[src/rtl/unidad_control_if.sv]
// ----------------------------------------------------------------------------
// unidad_control_if
//   Bundles the buses the control unit drives or observes: the instruction
//   memory port, the datapath control/flag signals, the data memory strobes
//   and a small debug view of the internal state.
//
//   Strobe semantics (one description for every strobe on this bus):
//     imem_rd : while high, the memory samples imem_addr on the next rising
//               edge and presents imem_data in the following cycle.
//     mem_rd  : one-cycle request; the datapath's adr_out is the address and
//               the read data is written back during the next (MEM) cycle.
//     mem_we  : one-cycle write request; the datapath's dataout is the data.
//     No strobe is held waiting for an acknowledge; there is no back-pressure.
//     At most one of imem_rd / mem_rd / mem_we is high in any cycle.
//
//   Signals
//     imem_data   in  16    instruction read data
//     flags       in  4     datapath flags {V,C,N,Z}
//     imem_addr   out PC_W  instruction address (the program counter)
//     imem_rd     out 1     instruction read strobe
//     control     out 16    datapath control word
//     Constant_IN out 4     immediate for the datapath (IR[3:0])
//     mem_rd      out 1     data memory read strobe
//     mem_we      out 1     data memory write strobe
//     halted      out 1     high while in HALT
//     dbg_state   out 3     FSM state (FETCH=0 DECODE=1 EXEC=2 MEM=3 HALT=4)
//     dbg_flags_q out 4     flags latched by the last ALU/shift instruction
//
//   Modports: master = control unit, slave = memory/datapath side.
// ----------------------------------------------------------------------------
interface unidad_control_if #(
  parameter int PC_W = 8
);
  logic [15:0]     imem_data;
  logic [3:0]      flags;
  logic [PC_W-1:0] imem_addr;
  logic            imem_rd;
  logic [15:0]     control;
  logic [3:0]      Constant_IN;
  logic            mem_rd;
  logic            mem_we;
  logic            halted;
  logic [2:0]      dbg_state;
  logic [3:0]      dbg_flags_q;

  modport master (
    input  imem_data, flags,
    output imem_addr, imem_rd, control, Constant_IN, mem_rd, mem_we, halted,
           dbg_state, dbg_flags_q
  );

  modport slave (
    output imem_data, flags,
    input  imem_addr, imem_rd, control, Constant_IN, mem_rd, mem_we, halted,
           dbg_state, dbg_flags_q
  );
endinterface

[src/rtl/unidad_control.sv]
// ----------------------------------------------------------------------------
// unidad_control
//   Control unit for unidad_procesadora. Fetches 16-bit instructions from a
//   synchronous instruction memory, decodes them and drives the datapath
//   control word, the immediate and the data memory strobes. Sequence:
//   FETCH -> DECODE -> EXEC (-> MEM for LD) -> FETCH; HALT is sticky.
//
//   Ports
//     clk    in  1   system clock, rising edge
//     reset  in  1   synchronous, active-high reset
//     step   in  1   single-step enable (only with UNIDAD_CONTROL_STEP_EN)
//     bus    master modport of unidad_control_if (see that file)
//
//   Parameters
//     PC_W      program counter / instruction address width
//     RESET_PC  program counter value after reset
//
//   Build option
//     UNIDAD_CONTROL_STEP_EN : adds the step input; FETCH idles with
//     imem_rd=0 until step is sampled high. Undefined: runs freely.
// ----------------------------------------------------------------------------
module unidad_control #(
  parameter int              PC_W     = 8,
  parameter logic [PC_W-1:0] RESET_PC = '0
) (
  input  logic clk,
  input  logic reset,
`ifdef UNIDAD_CONTROL_STEP_EN
  input  logic step,
`endif
  unidad_control_if.master bus
);

  typedef enum logic [2:0] {
    ST_FETCH  = 3'd0,
    ST_DECODE = 3'd1,
    ST_EXEC   = 3'd2,
    ST_MEM    = 3'd3,
    ST_HALT   = 3'd4
  } state_t;

  localparam logic [3:0] OP_NOP  = 4'h0;
  localparam logic [3:0] OP_MOV  = 4'h1;
  localparam logic [3:0] OP_ADD  = 4'h2;
  localparam logic [3:0] OP_SUB  = 4'h3;
  localparam logic [3:0] OP_AND  = 4'h4;
  localparam logic [3:0] OP_OR   = 4'h5;
  localparam logic [3:0] OP_XOR  = 4'h6;
  localparam logic [3:0] OP_ADDI = 4'h7;
  localparam logic [3:0] OP_LDI  = 4'h8;
  localparam logic [3:0] OP_SHL  = 4'h9;
  localparam logic [3:0] OP_SHR  = 4'hA;
  localparam logic [3:0] OP_LD   = 4'hB;
  localparam logic [3:0] OP_ST   = 4'hC;
  localparam logic [3:0] OP_BZ   = 4'hD;
  localparam logic [3:0] OP_JMP  = 4'hE;
  localparam logic [3:0] OP_HALT = 4'hF;

  state_t          r_state;
  logic [PC_W-1:0] r_pc;
  logic [15:0]     r_ir;
  logic [3:0]      r_flags_q;
  logic [15:0]     r_control;
  logic            r_imem_rd;
  logic            r_mem_rd;
  logic            r_mem_we;
  logic            r_halted;

  logic            w_go;
  logic [3:0]      w_dec_op;
  logic [1:0]      w_dec_rd, w_dec_ra, w_dec_rb;
  logic [15:0]     w_exec_control;
  logic [15:0]     w_mem_control;
  logic [3:0]      w_op;
  logic            w_alu_op;
  logic [PC_W-1:0] w_target;

`ifdef UNIDAD_CONTROL_STEP_EN
  assign w_go = step;
`else
  assign w_go = 1'b1;
`endif

  // The EXEC control word is built from the memory data during DECODE so it
  // can be registered on the DECODE->EXEC edge, together with IR.
  assign w_dec_op = bus.imem_data[15:12];
  assign w_dec_rd = bus.imem_data[11:10];
  assign w_dec_ra = bus.imem_data[9:8];
  assign w_dec_rb = bus.imem_data[7:6];

  // Control word layout: {A,B,D,WE,MB,ALU[3:0],SH[1:0],MF,MD}
  always_comb begin
    w_exec_control = 16'h0000;
    case (w_dec_op)
      OP_MOV:  w_exec_control = {w_dec_ra, w_dec_rb, w_dec_rd, 1'b1, 1'b0, 4'b0000, 2'b00, 1'b0, 1'b0};
      OP_ADD:  w_exec_control = {w_dec_ra, w_dec_rb, w_dec_rd, 1'b1, 1'b0, 4'b0010, 2'b00, 1'b0, 1'b0};
      OP_SUB:  w_exec_control = {w_dec_ra, w_dec_rb, w_dec_rd, 1'b1, 1'b0, 4'b0101, 2'b00, 1'b0, 1'b0};
      OP_AND:  w_exec_control = {w_dec_ra, w_dec_rb, w_dec_rd, 1'b1, 1'b0, 4'b1000, 2'b00, 1'b0, 1'b0};
      OP_OR:   w_exec_control = {w_dec_ra, w_dec_rb, w_dec_rd, 1'b1, 1'b0, 4'b1010, 2'b00, 1'b0, 1'b0};
      OP_XOR:  w_exec_control = {w_dec_ra, w_dec_rb, w_dec_rd, 1'b1, 1'b0, 4'b1100, 2'b00, 1'b0, 1'b0};
      OP_ADDI: w_exec_control = {w_dec_ra, w_dec_rb, w_dec_rd, 1'b1, 1'b1, 4'b0010, 2'b00, 1'b0, 1'b0};
      // LDI routes the constant through the B mux and the shifter in pass mode.
      OP_LDI:  w_exec_control = {w_dec_ra, w_dec_rb, w_dec_rd, 1'b1, 1'b1, 4'b0000, 2'b00, 1'b1, 1'b0};
      OP_SHL:  w_exec_control = {w_dec_ra, w_dec_rb, w_dec_rd, 1'b1, 1'b0, 4'b0000, 2'b10, 1'b1, 1'b0};
      OP_SHR:  w_exec_control = {w_dec_ra, w_dec_rb, w_dec_rd, 1'b1, 1'b0, 4'b0000, 2'b01, 1'b1, 1'b0};
      OP_LD:   w_exec_control = {w_dec_ra, 14'h0000};
      OP_ST:   w_exec_control = {w_dec_ra, w_dec_rb, 12'h000};
      default: w_exec_control = 16'h0000;
    endcase
  end

  assign w_op          = r_ir[15:12];
  assign w_alu_op      = (w_op >= OP_MOV) && (w_op <= OP_SHR);
  assign w_mem_control = {r_ir[9:8], 2'b00, r_ir[11:10], 1'b1, 1'b0, 4'b0000, 2'b00, 1'b0, 1'b1};
  assign w_target      = PC_W'(r_ir[7:0]);

  always_ff @(posedge clk) begin
    if (reset) begin
      r_state   <= ST_FETCH;
      r_pc      <= RESET_PC;
      r_ir      <= 16'h0000;
      r_flags_q <= 4'h0;
      r_control <= 16'h0000;
      r_imem_rd <= 1'b0;
      r_mem_rd  <= 1'b0;
      r_mem_we  <= 1'b0;
      r_halted  <= 1'b0;
    end else begin
      case (r_state)
        // FETCH is entered with imem_rd already registered high when the
        // unit may proceed; otherwise it idles with imem_rd=0 (after reset
        // or while waiting for step) and raises it once w_go is seen.
        ST_FETCH: begin
          if (r_imem_rd) begin
            r_imem_rd <= 1'b0;
            r_state   <= ST_DECODE;
          end else begin
            r_imem_rd <= w_go;
          end
        end
        ST_DECODE: begin
          r_ir      <= bus.imem_data;
          r_pc      <= r_pc + PC_W'(1);
          r_control <= w_exec_control;
          r_mem_rd  <= (w_dec_op == OP_LD);
          r_mem_we  <= (w_dec_op == OP_ST);
          r_state   <= ST_EXEC;
        end
        ST_EXEC: begin
          r_control <= 16'h0000;
          r_mem_rd  <= 1'b0;
          r_mem_we  <= 1'b0;
          if (w_alu_op) r_flags_q <= bus.flags;
          case (w_op)
            OP_LD: begin
              r_control <= w_mem_control;
              r_state   <= ST_MEM;
            end
            OP_BZ: begin
              if (r_flags_q[0]) r_pc <= w_target;
              r_imem_rd <= w_go;
              r_state   <= ST_FETCH;
            end
            OP_JMP: begin
              r_pc      <= w_target;
              r_imem_rd <= w_go;
              r_state   <= ST_FETCH;
            end
            OP_HALT: begin
              r_halted <= 1'b1;
              r_state  <= ST_HALT;
            end
            default: begin
              r_imem_rd <= w_go;
              r_state   <= ST_FETCH;
            end
          endcase
        end
        ST_MEM: begin
          r_control <= 16'h0000;
          r_imem_rd <= w_go;
          r_state   <= ST_FETCH;
        end
        ST_HALT: begin
          r_state <= ST_HALT;
        end
        default: begin
          r_state <= ST_FETCH;
        end
      endcase
    end
  end

  // Control word and strobes are forced low while reset is asserted so an
  // instruction caught mid-EXEC/MEM never produces a write in that cycle.
  assign bus.control     = reset ? 16'h0000 : r_control;
  assign bus.imem_rd     = r_imem_rd & ~reset;
  assign bus.mem_rd      = r_mem_rd & ~reset;
  assign bus.mem_we      = r_mem_we & ~reset;
  assign bus.imem_addr   = r_pc;
  assign bus.Constant_IN = r_ir[3:0];
  assign bus.halted      = r_halted;
  assign bus.dbg_state   = r_state;
  assign bus.dbg_flags_q = r_flags_q;

endmodule

[src/flat_wrapper.sv]
// flat-port wrapper written by rule: the top's interface ports become plain ports
module unidad_control_flat 
#(
  parameter int              PC_W     = 8,
  parameter logic [PC_W-1:0] RESET_PC = '0
)
  (clk, reset, bus_imem_data, bus_flags, bus_imem_addr, bus_imem_rd, bus_control, bus_Constant_IN, bus_mem_rd, bus_mem_we, bus_halted, bus_dbg_state, bus_dbg_flags_q);
  unidad_control_if #(.PC_W(PC_W)) bus_i ();
  input  logic clk;
  input  logic reset;
  input wire logic [$bits(bus_i.imem_data)-1:0] bus_imem_data;
  input wire logic [$bits(bus_i.flags)-1:0] bus_flags;
  output wire logic [$bits(bus_i.imem_addr)-1:0] bus_imem_addr;
  output wire logic [$bits(bus_i.imem_rd)-1:0] bus_imem_rd;
  output wire logic [$bits(bus_i.control)-1:0] bus_control;
  output wire logic [$bits(bus_i.Constant_IN)-1:0] bus_Constant_IN;
  output wire logic [$bits(bus_i.mem_rd)-1:0] bus_mem_rd;
  output wire logic [$bits(bus_i.mem_we)-1:0] bus_mem_we;
  output wire logic [$bits(bus_i.halted)-1:0] bus_halted;
  output wire logic [$bits(bus_i.dbg_state)-1:0] bus_dbg_state;
  output wire logic [$bits(bus_i.dbg_flags_q)-1:0] bus_dbg_flags_q;
  assign bus_i.imem_data = bus_imem_data;
  assign bus_i.flags = bus_flags;
  assign bus_imem_addr = bus_i.imem_addr;
  assign bus_imem_rd = bus_i.imem_rd;
  assign bus_control = bus_i.control;
  assign bus_Constant_IN = bus_i.Constant_IN;
  assign bus_mem_rd = bus_i.mem_rd;
  assign bus_mem_we = bus_i.mem_we;
  assign bus_halted = bus_i.halted;
  assign bus_dbg_state = bus_i.dbg_state;
  assign bus_dbg_flags_q = bus_i.dbg_flags_q;
  unidad_control #(.PC_W(PC_W), .RESET_PC(RESET_PC)) u_core (.clk(clk), .reset(reset), .bus(bus_i));
endmodule
[config.mk]
export PLATFORM = ihp-sg13g2
export DESIGN_NAME = unidad_control_flat
export DESIGN_NICKNAME = d
export VERILOG_FILES = /design/src/rtl/unidad_control_if.sv /design/src/rtl/unidad_control.sv /design/src/flat_wrapper.sv
export SDC_FILE = /design/constraint.sdc
export NUM_CORES = 1
export LEC_CHECK = 0
export BUFFER_PORTS_ARGS = -buffer_cell sg13g2_buf_2
export CAP_MARGIN = 20
export CORE_AREA = 18 18 130 133
export DETAILED_ROUTE_END_ITERATION = 10
export DIE_AREA = 0 0 148 151
export SLEW_MARGIN = 20
export SYNTH_ARGS = -nofsm -noshare
export SYNTH_HDL_FRONTEND = slang
export SYNTH_SLANG_ARGS = --single-unit
export TNS_END_PERCENT = 50
[constraint.sdc]
create_clock -name clk -period 1.2 [get_ports clk]
set_input_delay 0.24 -clock clk [delete_from_list [all_inputs] [get_ports clk]]
set_output_delay 0.24 -clock clk [all_outputs]
set_load 0.05 [all_outputs]
==> flow_summary_export.csv, run 1 <==
group,metric,value,unit
outcome,status,"finished clean",
floorplanning,row_count,30,
placed_design,final_gp_congestion,0.5055,
cells_and_area,stdcell_area,6071,um2
synthesis,synthMuxAreaShare,0.02619,
synthesis,avg_cell_area_syn,15.59,um2
sta,rsz0062_at_grt,"no",
setup_path,worstPathRequired,1.30,ns
synthesis,number_of_warnings_issued_by_yosys,1,
floorplanning,die_h,151,um
synthesis,synth_top_area_cell,"sg13g2_dfrbpq_1",
power_and_ir_drop,peakVddDrop,0.005231,V
floorplanning,tap_cells,0,
drt,vias_per_cell,5.404,
floorplanning,core_area,12630,um2
drt,drt_pre_antenna_iters,4,
synthesis,fraction_of_the_mapped_netlist_area_in_compound_gates,0.1477,
sta,setup_viol_count_final,0,
global_route,number_of_antenna_violations_at_the_first_check_in_global_routing,0,
synthesis,synth_xor_area_frac,0.002993,
sta,skew,0.004776,ns
global_route,overflow_left_after_global_routing,0,
sta,period_share,0.9153,
synthesis,yosys.area_share.simple,0.2578,
synthesis,ys_ff_latch,51,
drt,detail_route.drc_violations,0,
setup_path,cp_cell_sequence,"nand2b_2, or2_1, nor3_2, a221oi_1, nor3_1",
drt,wirelength,9854,um
placed_design,numPortBuffers,60,
setup_path,cpMaxStageDelayCell,"sg13g2_dfrbpq_1",
setup_path,ff2ff_path_depth,5,
setup_path,crit_end_category,"flip-flop",
clock_tree,worst_setup_hold_path_clk_slew,0.05,ns
clock_tree,h_tree_levels,3,
synthesis,synth_top_cells_by_area,"sg13g2_dfrbpq_1 52%, sg13g2_a21oi_1 7.7%, sg13g2_nand2_1 6.6%",
synthesis,syn_area,4850,um2
hold_path,hold_path_depth,3,
synthesis,post_syn_instances,311,
floorplanning,pin_count,61,
global_route,track_usage,0.06249,
drt,ant_nets,0,
sta,finalHoldViolCount,0,
sta,fin_crit,1.098,ns
setup_path,timing.critical_path.arrival,1.20,ns
placed_design,dpl.hpwl,7900,um
clock_tree,tritoncts.num_buffers,9,
power_and_ir_drop,pwr_density_cell,569.9,nW/um2
cells_and_area,drive_above_1_share,0.1802,
global_route,grt_pass1_vias,2516,
drt,drt-initial-drc-count,97,
synthesis,synth_largest_type_area_fraction,0.5152,
setup_path,largest_stage_delay_on_the_critical_path,0.22,ns
global_route,maximum_number_of_pins_on_one_net_before_global_route_repair,9,
synthesis,largest_family_of_logic_cells_by_synthesized_area,"simple AND/OR/NAND/NOR gates",
clock_tree,max-clock-path-buffers,2,
cells_and_area,most_frequent_standard_cell_in_the_layout_excluding_fill_and_tap_cells,"sg13g2_buf_2",
setup_path,critical_path.max_fanout,6,
global_route,global_route_wire_length_before_repair,15760,um
run,max_cap_violations,0,
drt,number_of_vias_after_detailed_routing,2459,
cells_and_area,antenna-diode-count,0,
floorplanning,die-width,148,um
clock_tree,cts_setup_buffers,0,
clock_tree,cts_tree,"done",
placed_design,placed_standard_cell_area,5899,um2
synthesis,synth_cell_types,29,
clock_tree,clkLatencyLatePin,0.23,ns
synthesis,seq_area_frac_synth,0.5152,
hold_path,hold_path.class,"in2reg",
drt,post_drt_wl_per_cell,21.66,um
power_and_ir_drop,power.leakage,431.5,nW
floorplanning,fp.dieArea,22350,um2
clock_tree,cts_root_buf,"sg13g2_buf_4",
floorplanning,floorplan.initialDensity,0.3841,
sta,drv_fanout,0,
cells_and_area,synthToLayoutAreaGrowth,25.18,%
setup_path,critical_path.startpoint_type,"flip-flop",
cells_and_area,nets,474,
cells_and_area,layout_common_cells,"66 x sg13g2_buf_2, 51 x sg13g2_dfrbpq_1, 51 x sg13g2_tiehi",
sta,timing.max_slew.rel_slack,0.8876,
setup_path,criticalPathCategory,"reg2reg",
sta,tightestPinTransition,0.2819,ns
sta,tns,0,ns
sta,final_max_slew_viol_count,0,
sta,timing.fmax,910.4,MHz
clock_tree,clock_sink_count,51,
## routing by layer
| metal | vias up | part of all wire | GRT usage | wire (um) |
|---|---|---|---|---|
| Metal5 | - | 0.0010 | 0 | 10 |
| Metal4 | 2 | 0.016 | 0 | 153 |
| Metal3 | 30 | 0.41 | 0.09166 | 4080 |
| Metal2 | 1089 | 0.57 | 0.1687 | 5610 |
| Metal1 | 1338 | - | - | - |
## cell usage after synthesis (all sizes together)
cell and number:
nor4 3, a21o 4, nor2b 31, or2 1
a21oi 42, nand2 44, tiehi 1, nand3b 2
o21ai 14, mux2 7, a221oi 6, xor2 1
a22oi 6, nand4 4, nor2 20, and4 1
and2 8, inv 9, nor3 19, dfrbpq 51
nand2b 6, buf 24, nand3 7
## area by class of cell
type,instances,area [um2]
flip-flops and latches,51,2498
repair buffers,104,874.5
fillers,770,6557
inverters,9,48.99
clock buffers,9,130.6
tie cells,51,370.1
clock inverters,5,27.22
multi-input cells,226,2121
## metrics by stage
step	hold WS, ns	power [mW]	instances	setup WS (ns)	util
2_1_floorplan	0.2712	2.690	361	0.0004590	-
3_3_place_gp	0.2844	2.815	441	0.1258	0.4671
3_5_place_dp	0.2758	2.819	441	0.07835	0.4671
4_1_cts	0.1662	3.486	455	0.05816	0.4796
5_1_grt	0.1496	3.601	455	0.01274	0.4807
6_report	0.1759	3.460	455	0.1016	0.4807
## critical path, delay by kind of cell, from the launching register on
kind,cells,cell delay [ns]
simple gates,4,0.61
compound gates,1,0.14
flops,1,0.22
## path summary, 6_finish.rpt
check	start	endpoint	slack, ns
min	bus_imem_data[0]	u_core.r_ir[0]	0.18
max	u_core.bus.dbg_state[2]	u_core.r_control[14]	0.10
max reg2reg	u_core.bus.dbg_state[2]	u_core.r_control[14]	0.10
min reg2reg	u_core.bus.halted	u_core.bus.halted	0.29
## power breakdown
| part | internal [mW] | switching [mW] |
|---|---|---|
| combinational | 0.139 | 0.240 |
| clock | 0.289 | 0.381 |
| sequential | 2.38 | 0.0317 |
## registers in the layout, summed over array words and instances, names as in the netlist
| name | cells |
|---|---|
| u_core.r_control | 16 |
| u_core.r_mem_rd | 1 |
| u_core.r_imem_rd | 1 |
| u_core.bus.imem_addr | 8 |
| u_core.bus.halted | 1 |
| u_core.bus.dbg_state | 3 |
| u_core.r_ir | 16 |
| u_core.bus.dbg_flags_q | 4 |
| u_core.r_mem_we | 1 |
## cells by family after synthesis
family,after synthesis
AOI/OAI and AO/OA,72
xor gates and xnor gates,1
buffers and inverters,33
DFF,51
muxes,7
other,1
and+or+nand+nor,146
## timing repair
item,CTS,global route
gates resized for setup,0,4
hold buffers,0,0
endpoints found under the setup margin,0,21
(Power assumes the default switching activity.)
==> run 2: changes to the inputs <==
Settings changed: BUFFER_PORTS_ARGS -buffer_cell sg13g2_buf_2 to -buffer_cell sg13g2_buf_4, CORE_AREA 18 18 130 133 to 18 18 159 162, DIE_AREA 0 0 148 151 to 0 0 177 180.
Clock period 1.2 ns to 1.17 ns, I/O delays scaled along.
==> flow_summary_export.csv, run 2 (synthesis results as in run 1) <==
group,metric,value,unit
outcome,status,"finished clean",
sta,final_max_slew_viol_count,0,
placed_design,numPortBuffers,60,
cells_and_area,antenna-diode-count,0,
power_and_ir_drop,power_frac_comb,0.110,
clock_tree,worst_setup_hold_path_clk_slew,0.03,ns
setup_path,critical_path.startpoint,"u_core.bus.dbg_state[2]",
drt,post_drt_wl_per_cell,22.87,um
floorplanning,core_area,19670,um2
setup_path,worst_r2r_endpoint,"u_core.bus.imem_addr[2]",
sta,fin_crit,1.071,ns
floorplanning,die_h,180,um
drt,ant_nets,0,
setup_path,ff2ff_path_depth,6,
sta,tns,0,ns
clock_tree,tritoncts.num_buffers,9,
sta,timing.fmax,933.6,MHz
power_and_ir_drop,switchingPower,0.7119,mW
drt,detail_route.drc_violations,0,
cells_and_area,final.fill_count,1308,
placed_design,dp_slack,0.08470,ns
clock_tree,clock_sink_count,51,
clock_tree,cts_tree,"done",
floorplanning,die-width,177,um
cells_and_area,multiInputGateArea,2119,um2
cells_and_area,area.sequential,2502,um2
sta,skew,0.003473,ns
sta,timing.max_slew.rel_slack,0.9004,
global_route,grt_pass1_vias,2562,
floorplanning,tap_cells,0,
setup_path,timing.critical_path.arrival,1.12,ns
sta,period_share,0.9155,
global_route,track_usage,0.04549,
power_and_ir_drop,pwr_density_cell,600.2,nW/um2
drt,wirelength,10410,um
run,max_cap_violations,0,
floorplanning,row_count,37,
cells_and_area,final_core_utilization,0.3323,
sta,finalHoldViolCount,0,
floorplanning,floorplan.initialDensity,0.2466,
hold_path,worst_hold_startpoint,"bus_imem_data[0]",
clock_tree,cts_root_buf,"sg13g2_buf_8",
global_route,maximum_number_of_pins_on_one_net_before_global_route_repair,9,
sta,drv_fanout,0,
setup_path,reg2reg_from,"u_core.bus.dbg_state[2]",
clock_tree,clkLatencyLatePin,0.18,ns
clock_tree,h_tree_levels,3,
drt,drt-initial-drc-count,124,
power_and_ir_drop,share_clk_of_total_power,0.256,
drt,number_of_vias_after_detailed_routing,2486,
cells_and_area,synthToLayoutAreaGrowth,34.79,%
power_and_ir_drop,power.leakage,848.7,nW
cells_and_area,most_frequent_standard_cell_in_the_layout_excluding_fill_and_tap_cells,"sg13g2_buf_4",
setup_path,regToRegSetupSlack,0.1,ns
global_route,overflow_left_after_global_routing,0,
sta,rsz0062_at_grt,"no",
global_route,global_route_wire_length_before_repair,16440,um
drt,vias_per_cell,5.464,
sta,postLayoutSetupSlackWorst,0.09890,ns
placed_design,dpl.hpwl,8533,um
cells_and_area,layout_common_cells,"61 x sg13g2_buf_4, 51 x sg13g2_tiehi, 49 x sg13g2_dfrbpq_1",
power_and_ir_drop,power.share.sequential,0.633,
setup_path,criticalPathCategory,"reg2reg",
clock_tree,hold_buffers,0,
cells_and_area,nets,474,
setup_path,critical_path.max_fanout,8,
cells_and_area,drive_above_1_share,0.1934,
floorplanning,fp.dieArea,31860,um2
power_and_ir_drop,cellInternalPower,3.211,mW
power_and_ir_drop,peakVddDrop,0.005955,V
power_and_ir_drop,netSwitchingFraction,0.1814,
setup_path,critical_path.startpoint_type,"flip-flop",
global_route,number_of_antenna_violations_at_the_first_check_in_global_routing,0,
hold_path,hold_path.class,"in2reg",
clock_tree,max-clock-path-buffers,2,
setup_path,crit_end_category,"flip-flop",
sta,tightestPinTransition,0.2497,ns
setup_path,worstPathRequired,1.22,ns
sta,setup_viol_count_final,0,
setup_path,critical_path.endpoint,"u_core.bus.imem_addr[2]",
floorplanning,pin_count,61,
drt,drt_pre_antenna_iters,4,
placed_design,final_gp_congestion,0.5002,
run 2: area by class of cell:
type	instances	area share
Clock buffer	9	0.03247
Timing Repair Buffer	104	0.1923
Multi-Input combinational cell	226	0.3242
Sequential cell	51	0.3827
Inverter	9	0.007494
Tie cell	51	0.05662
Clock inverter	5	0.004163
run 2: layer usage:
layer / vias to the layer above / global-route usage / wire length (um)
Metal5: - / 0 / 0
Metal4: 0 / 0.001932 / 456
Metal3: 64 / 0.06832 / 4347
Metal2: 1087 / 0.1168 / 5602
Metal1: 1335 / - / -
run 2: how the worst min path moves through the flow:
| stage | cells past startpoint | endpoint |
|---|---|---|
| after floorplan | 2 | u_core.r_control[6] |
| after global placement | 2 | u_core.bus.halted |
| after detailed placement | 2 | u_core.bus.halted |
| after CTS | 3 | u_core.r_ir[2] |
| after global routing | 3 | u_core.r_ir[3] |
| final | 3 | u_core.r_ir[0] |
run 2: worst max-delay path, cell delays in order (launching register included):
cell and delay [ns]:
sg13g2_dfrbpq_2 0.21, sg13g2_nand2b_2 0.12, sg13g2_or2_1 0.09, sg13g2_buf_1 0.17, sg13g2_nand4_1 0.14, sg13g2_a21o_1 0.14
sg13g2_a21oi_1 0.06
run 2: through the flow:
stage | cell area [um2] | hold WS (ns) | cells | total power, mW
after floorplan | 5216 | 0.2712 | 361 | 2.760
after global placement | 6263 | 0.2795 | 440 | 2.930
after detailed placement | 6263 | 0.2799 | 440 | 2.940
after CTS | 6503 | 0.2176 | 454 | 3.962
after global routing | 6537 | 0.2193 | 455 | 4.074
final | 6537 | 0.2303 | 455 | 3.924
run 2: repair_timing:
| item | in CTS | in global routing |
|---|---|---|
| setup buffers | 0 | 1 |
| endpoints found under the setup margin | 0 | 11 |
| gates resized for setup | 0 | 3 |
run 2: power by group through the flow:
stage                     combinational, mW  clock [mW]  sequential (mW)
after global placement                0.425           0             2.50
final                                 0.433        1.01             2.49
after detailed placement              0.432           0             2.51
after floorplan                       0.247           0             2.51
after global routing                  0.479        1.11             2.49
after CTS                             0.434        1.04             2.48
==> run 3: changes to the inputs <==
==> constraint.sdc (replaced) <==
create_clock -name clk -period 1.17 [get_ports clk]
set_input_delay 0.0585 -clock clk [delete_from_list [all_inputs] [get_ports clk]]
set_output_delay 0.0585 -clock clk [all_outputs]
set_load 0.05 [all_outputs]
==> flow_summary_export.csv, run 3 (synthesis results as in run 1) <==
group,metric,value,unit
sta,skew,0.002501,ns
setup_path,crit_end_category,"flip-flop",
floorplanning,die_h,180,um
power_and_ir_drop,power_total,3.922,mW
setup_path,criticalPathCategory,"reg2reg",
cells_and_area,final_core_utilization,0.3292,
placed_design,dp_slack,0.05733,ns
cells_and_area,final.fill_count,1316,
power_and_ir_drop,peakVddDrop,0.007770,V
sta,timing.max_slew.rel_slack,0.8972,
cells_and_area,synthToLayoutAreaGrowth,33.52,%
drt,ant_nets,0,
clock_tree,clock_sink_count,51,
floorplanning,pin_count,61,
setup_path,ff2ff_path_depth,5,
cells_and_area,most_frequent_standard_cell_in_the_layout_excluding_fill_and_tap_cells,"sg13g2_buf_4",
drt,drt-initial-drc-count,128,
floorplanning,row_count,37,
drt,wirelength,10250,um
drt,detail_route.drc_violations,0,
sta,period_share,0.9336,
drt,number_of_vias_after_detailed_routing,2439,
global_route,number_of_antenna_violations_at_the_first_check_in_global_routing,0,
clock_tree,worst_setup_hold_path_clk_slew,0.03,ns
drt,post_drt_wl_per_cell,22.67,um
placed_design,final_gp_congestion,0.5017,
cells_and_area,nets,471,
cells_and_area,drive_above_1_share,0.1858,
outcome,status,"finished clean",
floorplanning,core_area,19670,um2
sta,drv_fanout,0,
sta,tightestPinTransition,0.2579,ns
sta,finalHoldViolCount,0,
setup_path,timing.critical_path.arrival,1.14,ns
sta,final_max_slew_viol_count,0,
clock_tree,cts_root_buf,"sg13g2_buf_8",
hold_path,hold_path.class,"in2reg",
setup_path,worstPathRequired,1.21,ns
cells_and_area,layout_common_cells,"60 x sg13g2_buf_4, 51 x sg13g2_tiehi, 49 x sg13g2_dfrbpq_1",
sta,setup_viol_count_final,0,
clock_tree,clkLatencyLatePin,0.18,ns
global_route,track_usage,0.04426,
global_route,global_route_wire_length_before_repair,16010,um
sta,fin_crit,1.092,ns
drt,vias_per_cell,5.396,
floorplanning,floorplan.initialDensity,0.2466,
sta,tns,0,ns
placed_design,numPortBuffers,60,
hold_path,hold_path_depth,2,
sta,postLayoutSetupSlackWorst,0.07768,ns
floorplanning,fp.dieArea,31860,um2
floorplanning,die-width,177,um
run,max_cap_violations,0,
cells_and_area,antenna-diode-count,0,
sta,rsz0062_at_grt,"no",
clock_tree,cts_tree,"done",
power_and_ir_drop,pwr_density_cell,605.7,nW/um2
drt,drt_pre_antenna_iters,4,
global_route,overflow_left_after_global_routing,0,
setup_path,critical_path.startpoint_type,"flip-flop",
clock_tree,tritoncts.num_buffers,9,
clock_tree,hold_buffers,0,
floorplanning,tap_cells,0,
sta,timing.fmax,915.5,MHz
global_route,maximum_number_of_pins_on_one_net_before_global_route_repair,9,
clock_tree,max-clock-path-buffers,2,
global_route,grt_pass1_vias,2487,
setup_path,critical_path.max_fanout,8,
sta,worst_hold_slack,0.04030,ns
placed_design,dpl.hpwl,8387,um
power_and_ir_drop,power.leakage,854.1,nW
clock_tree,h_tree_levels,3,
==> run 3: cell types whose count changed in the layout (fill, tap and decap cells not counted), sizes merged <==
cell / previous run / this run
buf: 113 / 110
==> run 3: power breakdown <==
group	switching (mW)	internal, mW
clock	0.442	0.579
sequential	0.0329	2.45
combinational	0.248	0.168
==> run 3: path summary, 6_finish.rpt <==
path	start	endpoint	slack, ns
max	u_core.bus.dbg_state[1]	u_core.r_control[14]	0.08
max reg2reg	u_core.bus.dbg_state[1]	u_core.r_control[14]	0.08
min reg2reg	u_core.bus.halted	u_core.bus.halted	0.29
min	reset	u_core.r_mem_rd	0.04
==> run 3: cell type report <==
| class | instances | area [um2] | share of cell area |
|---|---|---|---|
| clock buffers | 9 | 212.3 | 0.03278 |
| clock inverters | 5 | 27.22 | 0.004203 |
| inverters | 9 | 48.99 | 0.007565 |
| multi-input cells | 226 | 2121 | 0.3275 |
| flip-flops and latches | 51 | 2502 | 0.3864 |
| tie cells | 51 | 370.1 | 0.05716 |
| repair buffers | 101 | 1194 | 0.1844 |
==> run 3: worst max-delay path, cell delays in order, from the launching register on <==
cell	delay [ns]
sg13g2_dfrbpq_2	0.20
sg13g2_buf_1	0.12
sg13g2_o21ai_1	0.22
sg13g2_buf_1	0.23
sg13g2_a221oi_1	0.08
sg13g2_nor3_1	0.11
==> run 3: per-layer routing <==
layer	track usage	routed length (um)	up-vias
Metal1	-	-	1328
Metal2	0.1170	5759	1062
Metal3	0.06526	4238	49
Metal4	0	250	0
Metal5	0	0	-
==> run 3: per-stage QoR <==
step | instances | cell area, um2
after floorplan | 361 | 5216
final | 452 | 6476
after CTS | 451 | 6439
after detailed placement | 437 | 6200
after global placement | 437 | 6200
after global routing | 452 | 6476
==> run 3: timing repair <==
item | in CTS | in global routing
gates resized for setup | 0 | 3
setup buffers | 0 | 1
hold endpoints to repair | 0 | 0
endpoints found under the setup margin | 0 | 12
